==> config.mk <==
export PLATFORM = ihp-sg13g2
export DESIGN_NAME = ff_pipe
export DESIGN_NICKNAME = d
export VERILOG_FILES = /design/src/rtl/ff_pipe.sv
export SDC_FILE = /design/constraint.sdc
export NUM_CORES = 1
export LEC_CHECK = 0
export BUFFER_PORTS_ARGS = -buffer_cell sg13g2_buf_2
export CAP_MARGIN = 20
export CELL_PAD_IN_SITES_DETAIL_PLACEMENT = 0
export CELL_PAD_IN_SITES_GLOBAL_PLACEMENT = 1
export CORE_AREA = 18 18 81 84
export DETAILED_ROUTE_END_ITERATION = 7
export DIE_AREA = 0 0 99 102
export PLACE_DENSITY_LB_ADDON = 0.12
export SETUP_SLACK_MARGIN = 0.1
export SYNTH_ARGS = -nofsm -noshare
export SYNTH_HDL_FRONTEND = slang
export SYNTH_SLANG_ARGS = --single-unit
export TNS_END_PERCENT = 50
==> constraint.sdc <==
create_clock -name clk -period 1.5 [get_ports clk]
set_clock_uncertainty 0.15 [all_clocks]
set_input_delay 0.075 -clock clk [delete_from_list [all_inputs] [get_ports clk]]
set_output_delay 0.075 -clock clk [all_outputs]
set_load 0.05 [all_outputs]
==> src/rtl/ff_pipe.sv <==
// ff_pipe: DEPTH-stage valid/ready register slice with bubble collapse and occupancy count.
// Optional synchronous flush (flush_i port) is compiled in when FF_PIPE_FLUSH_EN is defined.
module ff_pipe #(
  parameter int unsigned      WIDTH      = 8,
  parameter int unsigned      DEPTH      = 2,
  parameter bit               RESET_DATA = 1'b0,
  parameter logic [WIDTH-1:0] RESET_VAL  = '0
) (
  input  logic                       clk,
  input  logic                       reset,
  input  logic                       in_valid_i,
  output logic                       in_ready_o,
  input  logic [WIDTH-1:0]           in_data_i,
  output logic                       out_valid_o,
  input  logic                       out_ready_i,
  output logic [WIDTH-1:0]           out_data_o,
`ifdef FF_PIPE_FLUSH_EN
  input  logic                       flush_i,
`endif
  output logic [$clog2(DEPTH+1)-1:0] count_o
);

  localparam int unsigned CW = $clog2(DEPTH + 1);

  logic [DEPTH-1:0] v_q, v_d;
  logic [WIDTH-1:0] d_q [DEPTH];
  logic [WIDTH-1:0] d_d [DEPTH];
  logic [DEPTH-1:0] rdy;
  logic [CW-1:0]    count_q, count_d;
  logic             flush;

`ifdef FF_PIPE_FLUSH_EN
  assign flush = flush_i;
`else
  assign flush = 1'b0;
`endif

  // Handshake: a beat moves across a boundary only in a cycle where valid and
  // ready are both 1; valid never depends on ready, ready may depend on out_ready_i.
  // Stage k is ready when any stage at or after k is empty, or the sink takes a beat.
  always_comb begin
    logic hole;
    hole = 1'b0;
    rdy  = '0;
    for (int k = DEPTH - 1; k >= 0; k--) begin
      hole   = hole | ~v_q[k];
      rdy[k] = hole | out_ready_i;
    end
  end

  always_comb begin
    v_d = v_q;
    d_d = d_q;
    if (rdy[0]) begin
      v_d[0] = in_valid_i;
      d_d[0] = in_data_i;
    end
    for (int k = 1; k < DEPTH; k++) begin
      if (rdy[k]) begin
        v_d[k] = v_q[k-1];
        d_d[k] = d_q[k-1];
      end
    end
    // Flush drops every valid bit but leaves the data registers as they were.
    if (flush) begin
      v_d = '0;
      d_d = d_q;
    end
  end

  always_comb begin
    count_d = '0;
    for (int k = 0; k < DEPTH; k++) begin
      count_d = count_d + CW'(v_d[k]);
    end
  end

  always_ff @(posedge clk) begin
    if (reset) begin
      v_q     <= '0;
      count_q <= '0;
    end else begin
      v_q     <= v_d;
      count_q <= count_d;
    end
  end

  generate
    if (RESET_DATA) begin : g_data_rst
      always_ff @(posedge clk) begin
        for (int k = 0; k < DEPTH; k++) begin
          if (reset) d_q[k] <= RESET_VAL;
          else       d_q[k] <= d_d[k];
        end
      end
    end else begin : g_data_norst
      always_ff @(posedge clk) begin
        for (int k = 0; k < DEPTH; k++) begin
          d_q[k] <= d_d[k];
        end
      end
    end
  endgenerate

  // Reset wins over flush and masks the output side so no beat leaves during it.
  assign in_ready_o  = reset | (rdy[0] & ~flush);
  assign out_valid_o = v_q[DEPTH-1] & ~flush & ~reset;
  assign out_data_o  = d_q[DEPTH-1];
  assign count_o     = count_q;

endmodule

==> results of run 1 <==
## critical path, stage by stage (launching register included)
cell	delay (ns)
dfrbpq_1	0.19
nor2b_2	0.14
nand2_2	0.09
buf_2	0.15
or2_1	0.12
buf_2	0.13
## state kept, by name, summed over array words and instances, names as in the netlist
register and flops:
v_q 2, count_o 2, d_q 8, out_data_o 8
## repair_timing
item                       4_1_cts  5_1_grt
hold buffers                    10        0
setup buffers                    0        2
hold endpoints to repair        12        0
gates resized for setup          1        0
setup endpoints to repair        1        1
## cells by family (layout without fill, tap and decap cells)
| logic type | Yosys count | after routing | synth area share |
|---|---|---|---|
| buffers and inverters | 12 | 44 | 0.0619 |
| flip-flops | 20 | 20 | 0.655 |
| AND/OR/NAND/NOR | 10 | 10 | 0.0558 |
| multiplexers | 16 | 16 | 0.194 |
| AO/OA/AOI/OAI | 4 | 4 | 0.0279 |
| other | 1 | 20 | 0.00485 |
## routing by layer
layer | track usage | part of all wire | vias up
Metal1 | - | - | 302
Metal2 | 0.0804 | 0.53 | 195
Metal3 | 0.0602 | 0.47 | 0
Metal4 | 0 | 0 | 0
Metal5 | 0 | 0 | -
## worst paths after layout
check,start,to,slack (ns)
max,v_q[1],in_ready_o,0.26
min,out_ready_i,d_q[15],0.03
max reg2reg,v_q[1],count_o[0],0.45
min reg2reg,out_data_o[5],out_data_o[5],0.17
## cells in the final DEF (no fill, tap or decap)
master	instances
nor2b_2	1
nand2_1	3
nand2_2	1
dfrbpq_1	20
buf_2	29
dlygate4sd3_1	10
a21oi_1	3
buf_1	3
nor2_1	2
tiehi	20
mux2_1	16
a221oi_1	1
or2_1	2
inv_1	2
nor2b_1	1
## synthesized netlist by cell type (all sizes together)
cell type and count:
or2 2, buf 10, dfrbpq 20, tiehi 1, mux2 16, inv 2, nand2 4, nor2 2
nor2b 2, a21oi 3, a221oi 1
## cell type report
cell class | instances | area share
Multi-Input combinational cell | 30 | 0.209
Timing Repair Buffer | 37 | 0.201
Clock buffer | 5 | 0.0226
Sequential cell | 20 | 0.489
Tie cell | 20 | 0.0725
Inverter | 2 | 0.00543
## metrics by stage
stage | instances | utilization | worst slack, ns
final | 114 | 0.500 | 0.255
after global routing | 114 | 0.500 | 0.146
after CTS | 112 | 0.496 | 0.144
after detailed placement | 97 | 0.443 | 0.322
after global placement | 97 | 0.443 | 0.366
after floorplan | 82 | - | 0.598
## power by group
| group | switching (mW) | total, mW | internal [mW] |
|---|---|---|---|
| logic | 0.0574 | 0.109 | 0.0520 |
| registers | 0.0100 | 0.750 | 0.740 |
| clock network | 0.106 | 0.173 | 0.0662 |
| total | 0.174 | 1.03 | 0.858 |
==> impl_results.md, run 1 <==
- TritonCTS clock tree: done
- Slew Limit Fails: 0
- Combined flip-flop and latch cell area: 980 um2
- Synth area leaders: dfrbpq_1 (66%), mux2_1 (19%), buf_1 (3.9%), nand2_1 (1.9%), a21oi_1 (1.8%)
- Cell area after synthesis: 1500 um2
- Metal4 wire len: 0 um
- # DRC: 0
- Seq/Total Area, Yosys: 0.655
- Fin crit share: 0.830
- Drt pass-1 iters: 2
- Ant. Diodes: 0
- Fin. Hold Viols: 0
- Initial antenna violation count: 0
- Max-fanout violation count: 0
- Port Buffer Count: 23
- Die area: about 10000 um2
- Post-detail-place hpwl: approximately 1.7 mm
- Total power: 1.03 mW
- Library cells used by synthesis: 14
- CP endpoint kind: primary output
- Worst Path Max Fanout: 8
- Worst hold path type: in -> reg
- Area taken by multi-input logic gates: 419 um2
- Setup crit start kind: register
- Highest clock rate: 0.803 GHz
- Worst Path Required: about 1.3 ns
- Min Hold Slack: 0.0318 ns
- ANT nets after route: 0
- RSZ-0062 raised after global routing: no
- DP Area: 1780 um2
- Number of synthesized register bits: 20
- Via count: 497
- Final setup violation count: 0
- Max VDD drop: 0.00311 V
- Outcome: finished clean
- Ys Warns: 1
- IO Pins: 24
- CTS clk-pin slew, worst paths: roughly 0.060 ns
- First-pass GRT wire length: 3.53 mm
- Final nets: 128
- Reg2Reg Depth: 4
- Sum of routed wire segments on Metal2: between 1 and 1.5 mm
- Final instance area: 2000 um2
- GP Congestion: between 0.4 and 0.5
- Lkg Pwr: 132 nW
- Maximum clock insertion buffer count: 2
- Synth Area per Inst: 23.7 um2
- Top-area cell type share of the netlist area: 0.655
- Pwr dens: 515 nW/um2
- Area leader, netlist: dfrbpq_1
- H-tree depth: 2
- DRT iter0 DRCs: 15
- Worst path arrival time: slightly above 1 ns
- Total GRT Usage: 0.0347
- Cells after Synth: 63
- Tap Cells: 0
- Share of cells above drive strength 1: 0.272
- Setup TNS: 0 ns
- WHS Path Cells: 4
- Wire length on Metal3: 1.03 mm
- Die Y: 102 um
- Initial cell density of the core: 0.373
- Root Driver: buf_2
- Via density: 4.36
- Drt total wl: 2.18 mm
- Max cap viols: 0
- Slew margin rel.: 0.925
- Die Width: 99 um
- # rows: 17
- Critical path class: reg -> out
- Gr ovfl total: 0
- Post-DR wirelength/cell: around 19 um
- Worst-Margin Slew: 0.188 ns
- Vias in the first global route: 585
- Largest net degree at the start of global routing: 9
- Core Region: 4010 um2
- Min Tclk post-route: 1.24 ns
- Area grow syn2layout: 34.0%
- # fillers: 250
- Clock latency on the worst-skew pair: 0.19 ns
- Total CTS buffers: 5
- Clock sink count: 20
(Power assumes the default switching activity.)
==> run 2: changes to the inputs <==
ABC_AREA = 1   (was default)
CORE_AREA = default   (was 18 18 81 84)
CORE_UTILIZATION = 36   (was default)
DIE_AREA = default   (was 0 0 99 102)
clock period = 1 ns   (was 1.5 ns; I/O delays follow)
==> impl_results.md, run 2 <==
- Port Buffer Count: 23 (unchanged)
- Cells after Synth: 89 (+41%)
- CTS clk-pin slew, worst paths: 0.05 ns (about the same)
- Worst-Margin Slew: 0.118 ns (-0.0700 ns)
- DP Area: 1830 um2 (+3.3%)
- RSZ-0062 raised after global routing: yes
- GP Congestion: 0.458 (-2.5%)
- Die area: 10100 um2 (-0.31%)
- Reg power frac: 0.717 (-0.010)
- Outcome: finished clean
- CP peak stage delay: 0.20 ns (about the same)
- Ant. Diodes: 0 (unchanged)
- Total power: 1.57 mW (+52%)
- Setup TNS: 0 ns (unchanged)
- Via density: 4.60 (+5.6%)
- Top-count cell post-synth: dfrbpq_1
- Synth Area per Inst: 17.3 um2 (-27%)
- Post-DR wirelength/cell: 17.1 um (-10%)
- # DRC: 0 (unchanged)
- # rows: 16 (-1)
- Post-detail-place hpwl: 1.83 mm (+11%)
- Total GRT Usage: 0.0391 (+0.00434)
- Fin crit share: 0.894
- Crit path cell chain: buf_2, nor2b_2, buf_8
- Synth area leaders: dfrbpq_1 (64%), a21oi_1 (6.5%), nor2_1 (4.7%), o21ai_1 (4.7%), nand2_1 (4.3%)
- Root Driver: buf_2
- Switching share of power: 0.178 (+0.00985)
- Total CTS buffers: 5 (unchanged)
- Cell area after synthesis: 1540 um2 (+2.8%)
- End-of-flow core utilization: 0.545 (+0.0458)
- Tap Cells: 0 (unchanged)
- Initial cell density of the core: 0.392 (+0.0193)
- Library cells used by synthesis: 15 (+1)
- Maximum clock insertion buffer count: 2 (unchanged)
- Synth Flop Type: dfrbpq_1
- Initial antenna violation count: 0 (unchanged)
- Area grow syn2layout: 39.1%
- H-tree depth: 2 (unchanged)
- Max cap viols: 0 (unchanged)
- Clock sink count: 20 (unchanged)
- Final instance area: 2140 um2 (+6.7%)
- TritonCTS clock tree: done
- Number of synthesized register bits: 20 (unchanged)
- Final setup violation count: 0 (unchanged)
- # fillers: 236 (-5.6%)
- Slew Limit Fails: 0 (unchanged)
- Commonest cells in the netlist: dfrbpq_1 (20), a21oi_1 (11), inv_1 (11)
- CP endpoint kind: primary output
- Ys Warns: 1 (unchanged)
- IO Pins: 24 (unchanged)
- Slew margin rel.: 0.953 (+0.0279)
- Gr ovfl total: 0 (unchanged)
- Critical path class: reg -> out
- Drt total wl: 2.50 mm (+15%)
- Combinational fraction of design power: 0.116 (+0.010)
- Placed Cells: 126 (+30%)
- Area leader, netlist: dfrbpq_1
- Highest clock rate: 1.12 GHz
- Max VDD drop: 0.00400 V (+29%)
- Min Hold Slack: 0.111 ns (+0.0793 ns)
- First-pass GRT wire length: 4.02 mm (+14%)
- Net Switching: 0.280 mW (+61%)
- Min Tclk post-route: 0.894 ns
- Via count: 672 (+35%)
- ANT nets after route: 0 (unchanged)
- Worst Path Max Fanout: 3 (-5)
- Internal Power: 1.29 mW (+50%)
- Core Region: 3920 um2 (-2.3%)
- Vias in the first global route: 674 (+15%)
- Lkg Pwr: 122 nW (-8.1%)
- Clk network pwr share: 0.166 (about the same)
- Crit path max-delay cell type: dfrbpq_2
- Setup WS post-layout: 0.106 ns (-0.149 ns)
- Clock latency on the worst-skew pair: 0.19 ns (about the same)
- Drt pass-1 iters: 4 (+2)
- Die Y: 100 um (-1.6%)
- Cell Count, Final, Fillers Out: 146 (+28%)
- Most common cell after layout, fill and taps aside: buf_2
- Worst path arrival time: 0.69 ns (-0.33 ns)
- Fin. Hold Viols: 0 (unchanged)
- DRT iter0 DRCs: 39 (+24)
- Share of cells above drive strength 1: 0.274 (+0.00204)
- Worst Path Required: 0.80 ns (-0.47 ns)
- Seq/Total Area, Yosys: 0.638 (-0.0178)
- Most frequent cells in the layout: buf_2 (30), tiehi (20), dfrbpq_1 (18), dlygate4sd3_1 (12)
- Pwr dens: 734 nW/um2 (+43%)
- Worst hold path type: in -> reg
- Cell family with most CP delay: flip-flops
- Setup crit start kind: register
- Top-area cell type share of the netlist area: 0.638 (-0.0178)
- Max-fanout violation count: 0 (unchanged)
- Crit path buf inv count: 2 (unchanged)
- Die Width: 100 um (+1.3%)
- Pre-CTS setup slack: 0.0583 ns (-0.263 ns)
- Largest net degree at the start of global routing: 9 (unchanged)
- Final nets: 160 (+25%)
-- run 2: cell types whose count changed after synthesis, sizes merged, moves of 2 or more --
cell / delta
o21ai: +8
nor2: +8
or2: -2
nand2: +7
inv: +10
mux2: -16
a21oi: +8
nand3: +2
-- run 2: final cells by class --
type,count,area [um2],area share
Clock buffer,5,45.4,0.0212
Inverter,12,70.8,0.0331
Multi-Input combinational cell,45,381,0.178
Sequential cell,20,983,0.460
Tie cell,20,145,0.0679
Timing Repair Buffer,44,512,0.239
-- run 2: repair_timing --
| action | CTS | global route |
|---|---|---|
| hold buffers | 11 | 1 |
| resized for setup | 6 | 5 |
| setup buffers | 1 | 2 |
| hold endpoints to repair | 12 | 2 |
| setup endpoints to repair | 12 | 20 |
| pin swaps | 1 | 0 |
-- run 2: path summary, 6_finish.rpt --
path	startpoint	cells after the start	endpoint	slack (ns)
worst min register to register	d_q[8]	2	out_data_o[0]	0.15
worst max-delay path	v_q[1]	3	out_valid_o	0.11
worst max register to register	v_q[1]	4	d_q[15]	0.14
worst min-delay path	out_ready_i	6	v_q[0]	0.11
-- run 2: power by group through the flow --
stage	registers, mW	logic, mW	clock network, mW
final	1.13	0.183	0.261
after floorplan	1.14	0.102	0
after global placement	1.14	0.147	0
after detailed placement	1.14	0.148	0
after CTS	1.12	0.178	0.273
after global routing	1.13	0.199	0.309
-- run 2: cell families after synthesis --
group / count (synthesis) / share of synthesized area
AOI/OAI and AO/OA: 19 / 0.112
DFF: 20 / 0.638
and+or+nand+nor: 26 / 0.133
buffers and inverters: 23 / 0.112
other: 1 / 0.00472
-- run 2: per-layer routing --
| metal | vias to the layer above | wire, um | track usage |
|---|---|---|---|
| Metal1 | 381 | - | - |
| Metal2 | 282 | 1500 | 0.105 |
| Metal3 | 9 | 983 | 0.0576 |
| Metal4 | 0 | 12 | 0 |
| Metal5 | - | 0 | 0 |
-- run 2: tightest hold or removal path, delay by kind of cell --
kind	cells	cell delay (ns)
AO/OA/AOI/OAI	1	0.06
AND/OR/NAND/NOR	1	0.04
buffers and inverters	4	0.25
==> run 3: changes to the inputs <==
ABC_AREA = 0   (was 1)
CORE_UTILIZATION = 38   (was 36)
==> impl_results.md, run 3 (synthesis results as in run 1) <==
- ANT nets after route: 0 (unchanged)
- Total GRT Usage: 0.0395 (+0.000396)
- Most common cell after layout, fill and taps aside: buf_2
- Initial cell density of the core: 0.396 (+0.00402)
- Ant. Diodes: 0 (unchanged)
- Vias in the first global route: 590 (-12%)
- Root Driver: buf_2
- Gr ovfl total: 0 (unchanged)
- Die Width: 97.7 um (-2.6%)
- TritonCTS clock tree: done
- Max-fanout violation count: 0 (unchanged)
- Fin. Hold Viols: 0 (unchanged)
- Net Switching: 0.268 mW (-4.1%)
- Worst hold path type: in -> reg
- Die area: 9550 um2 (-5.1%)
- Fin crit share: 1.06 (+0.164)
- Post-DR wirelength/cell: 21.0 um (+23%)
- Clk network pwr share: 0.166 (about the same)
- Lkg Pwr: 117 nW (-4.0%)
- Die Y: 97.7 um (-2.6%)
- Drt pass-1 iters: 4 (unchanged)
- Switching share of power: 0.171 (-0.00694)
- First-pass GRT wire length: 3.71 mm (-7.7%)
- Cell Count, Final, Fillers Out: 119 (-18%)
- Via count: 552 (-18%)
- Highest clock rate: 0.946 GHz (-15%)
- Worst Path Required: 0.80 ns (about the same)
- Tap Cells: 0 (unchanged)
- Initial antenna violation count: 0 (unchanged)
- H-tree depth: 2 (unchanged)
- Worst path arrival time: 0.86 ns (+0.17 ns)
- Area grow syn2layout: 42.8%
- Via density: 4.64 (+0.78%)
- Port Buffer Count: 23 (unchanged)
- Clock sink count: 20 (unchanged)
- Worst Path Max Fanout: 2 (-1)
- Largest net degree at the start of global routing: 9 (unchanged)
- GP Congestion: 0.499 (+9.0%)
- Post-detail-place hpwl: 1.71 mm (-6.5%)
- Total CTS buffers: 5 (unchanged)
- Setup WS post-layout: -0.0574 ns (-0.164 ns)
- Setup TNS: -0.0574 ns (-0.0574 ns)
- # DRC: 0 (unchanged)
- CTS clk-pin slew, worst paths: 0.05 ns (about the same)
- Total power: 1.57 mW (-0.23%)
- Worst-Margin Slew: 0.118 ns (-0.000265 ns)
- Pwr dens: 733 nW/um2 (-0.14%)
- RSZ-0062 raised after global routing: yes
- Slew Limit Fails: 0 (unchanged)
- Combinational fraction of design power: 0.114 (-0.002)
- Reg power frac: 0.720 (+0.003)
- Core Region: 3770 um2 (-3.7%)
- Setup crit start kind: register
- Final nets: 133 (-17%)
- DRT iter0 DRCs: 27 (-31%)
- End-of-flow core utilization: 0.566 (+0.0205)
- CP endpoint kind: primary output
- Internal Power: 1.30 mW (+0.61%)
- Slew margin rel.: 0.953 (about the same)
- Outcome: finished with violations
- Min Hold Slack: 0.136 ns (+0.0247 ns)
- Min Tclk post-route: 1.06 ns (+0.164 ns)
- Max VDD drop: 0.00488 V (+22%)
- Max cap viols: 0 (unchanged)
- Clock latency on the worst-skew pair: 0.19 ns (about the same)
- Final setup violation count: 1 (+1)
- Share of cells above drive strength 1: 0.319 (+0.0454)
- IO Pins: 24 (unchanged)
- Most frequent cells in the layout: buf_2 (27), tiehi (20), dfrbpq_1 (19), mux2_1 (16), dlygate4sd3_1 (10)
- Drt total wl: 2.49 mm (about the same)
- Placed Cells: 99 (-21%)
- Maximum clock insertion buffer count: 2 (unchanged)
- Critical path class: reg -> out
- Violated checks: setup timing
- # rows: 16 (unchanged)
## run 3: worst paths after layout
check,from,end,slack [ns],cells past startpoint
max,v_q[1],in_ready_o,-0.06,5
max reg2reg,v_q[1],d_q[14],0,6
min,out_ready_i,count_o[1],0.14,6
min reg2reg,out_data_o[2],out_data_o[2],0.17,1
## run 3: power by group through the flow
stage / registers, mW / clock network, mW / logic (mW)
floorplan: 1.14 / 0 / 0.0993
global placement: 1.14 / 0 / 0.141
detailed placement: 1.14 / 0 / 0.141
CTS: 1.13 / 0.271 / 0.172
global route: 1.13 / 0.307 / 0.191
finish: 1.13 / 0.260 / 0.179
## run 3: metal layers
metal,global-route usage,vias up,share of wire,wire length [um]
Metal5,0,-,0,0
Metal2,0.0943,231,0.51,1280
Metal3,0.0668,6,0.48,1190
Metal1,-,315,-,-
Metal4,0,0,0.011,28
## run 3: what timing repair did
action / in CTS / in global routing
resized for setup: 9 / 9
hold buffers: 10 / 0
cloned: 0 / 0
setup buffers: 2 / 3
endpoints found under the setup margin: 19 / 22
hold endpoints to repair: 12 / 0
## run 3: area by class of cell
class	instances	area (um2)
inverter	2	10.9
clock buffer	5	45.4
tie	20	145
fill	204	1640
sequential	20	982
timing repair buffer	42	524
multi-input combinational	30	428
## run 3: through the flow
| step | instance area, um2 | setup slack [ns] |
|---|---|---|
| after CTS | 2070 | -0.0609 |
| after floorplan | 1630 | 0.121 |
| after global placement | 1790 | 0.0594 |
| after global routing | 2140 | -0.128 |
| after detailed placement | 1790 | 0.0461 |
| final | 2140 | -0.0574 |
## run 3: worst max-delay path, cell delays in order, from the launching register on
cell and delay, ns:
dfrbpq_2 0.19, nor2b_2 0.11, nand2_2 0.07, buf_2 0.09
or2_1 0.12, buf_8 0.09
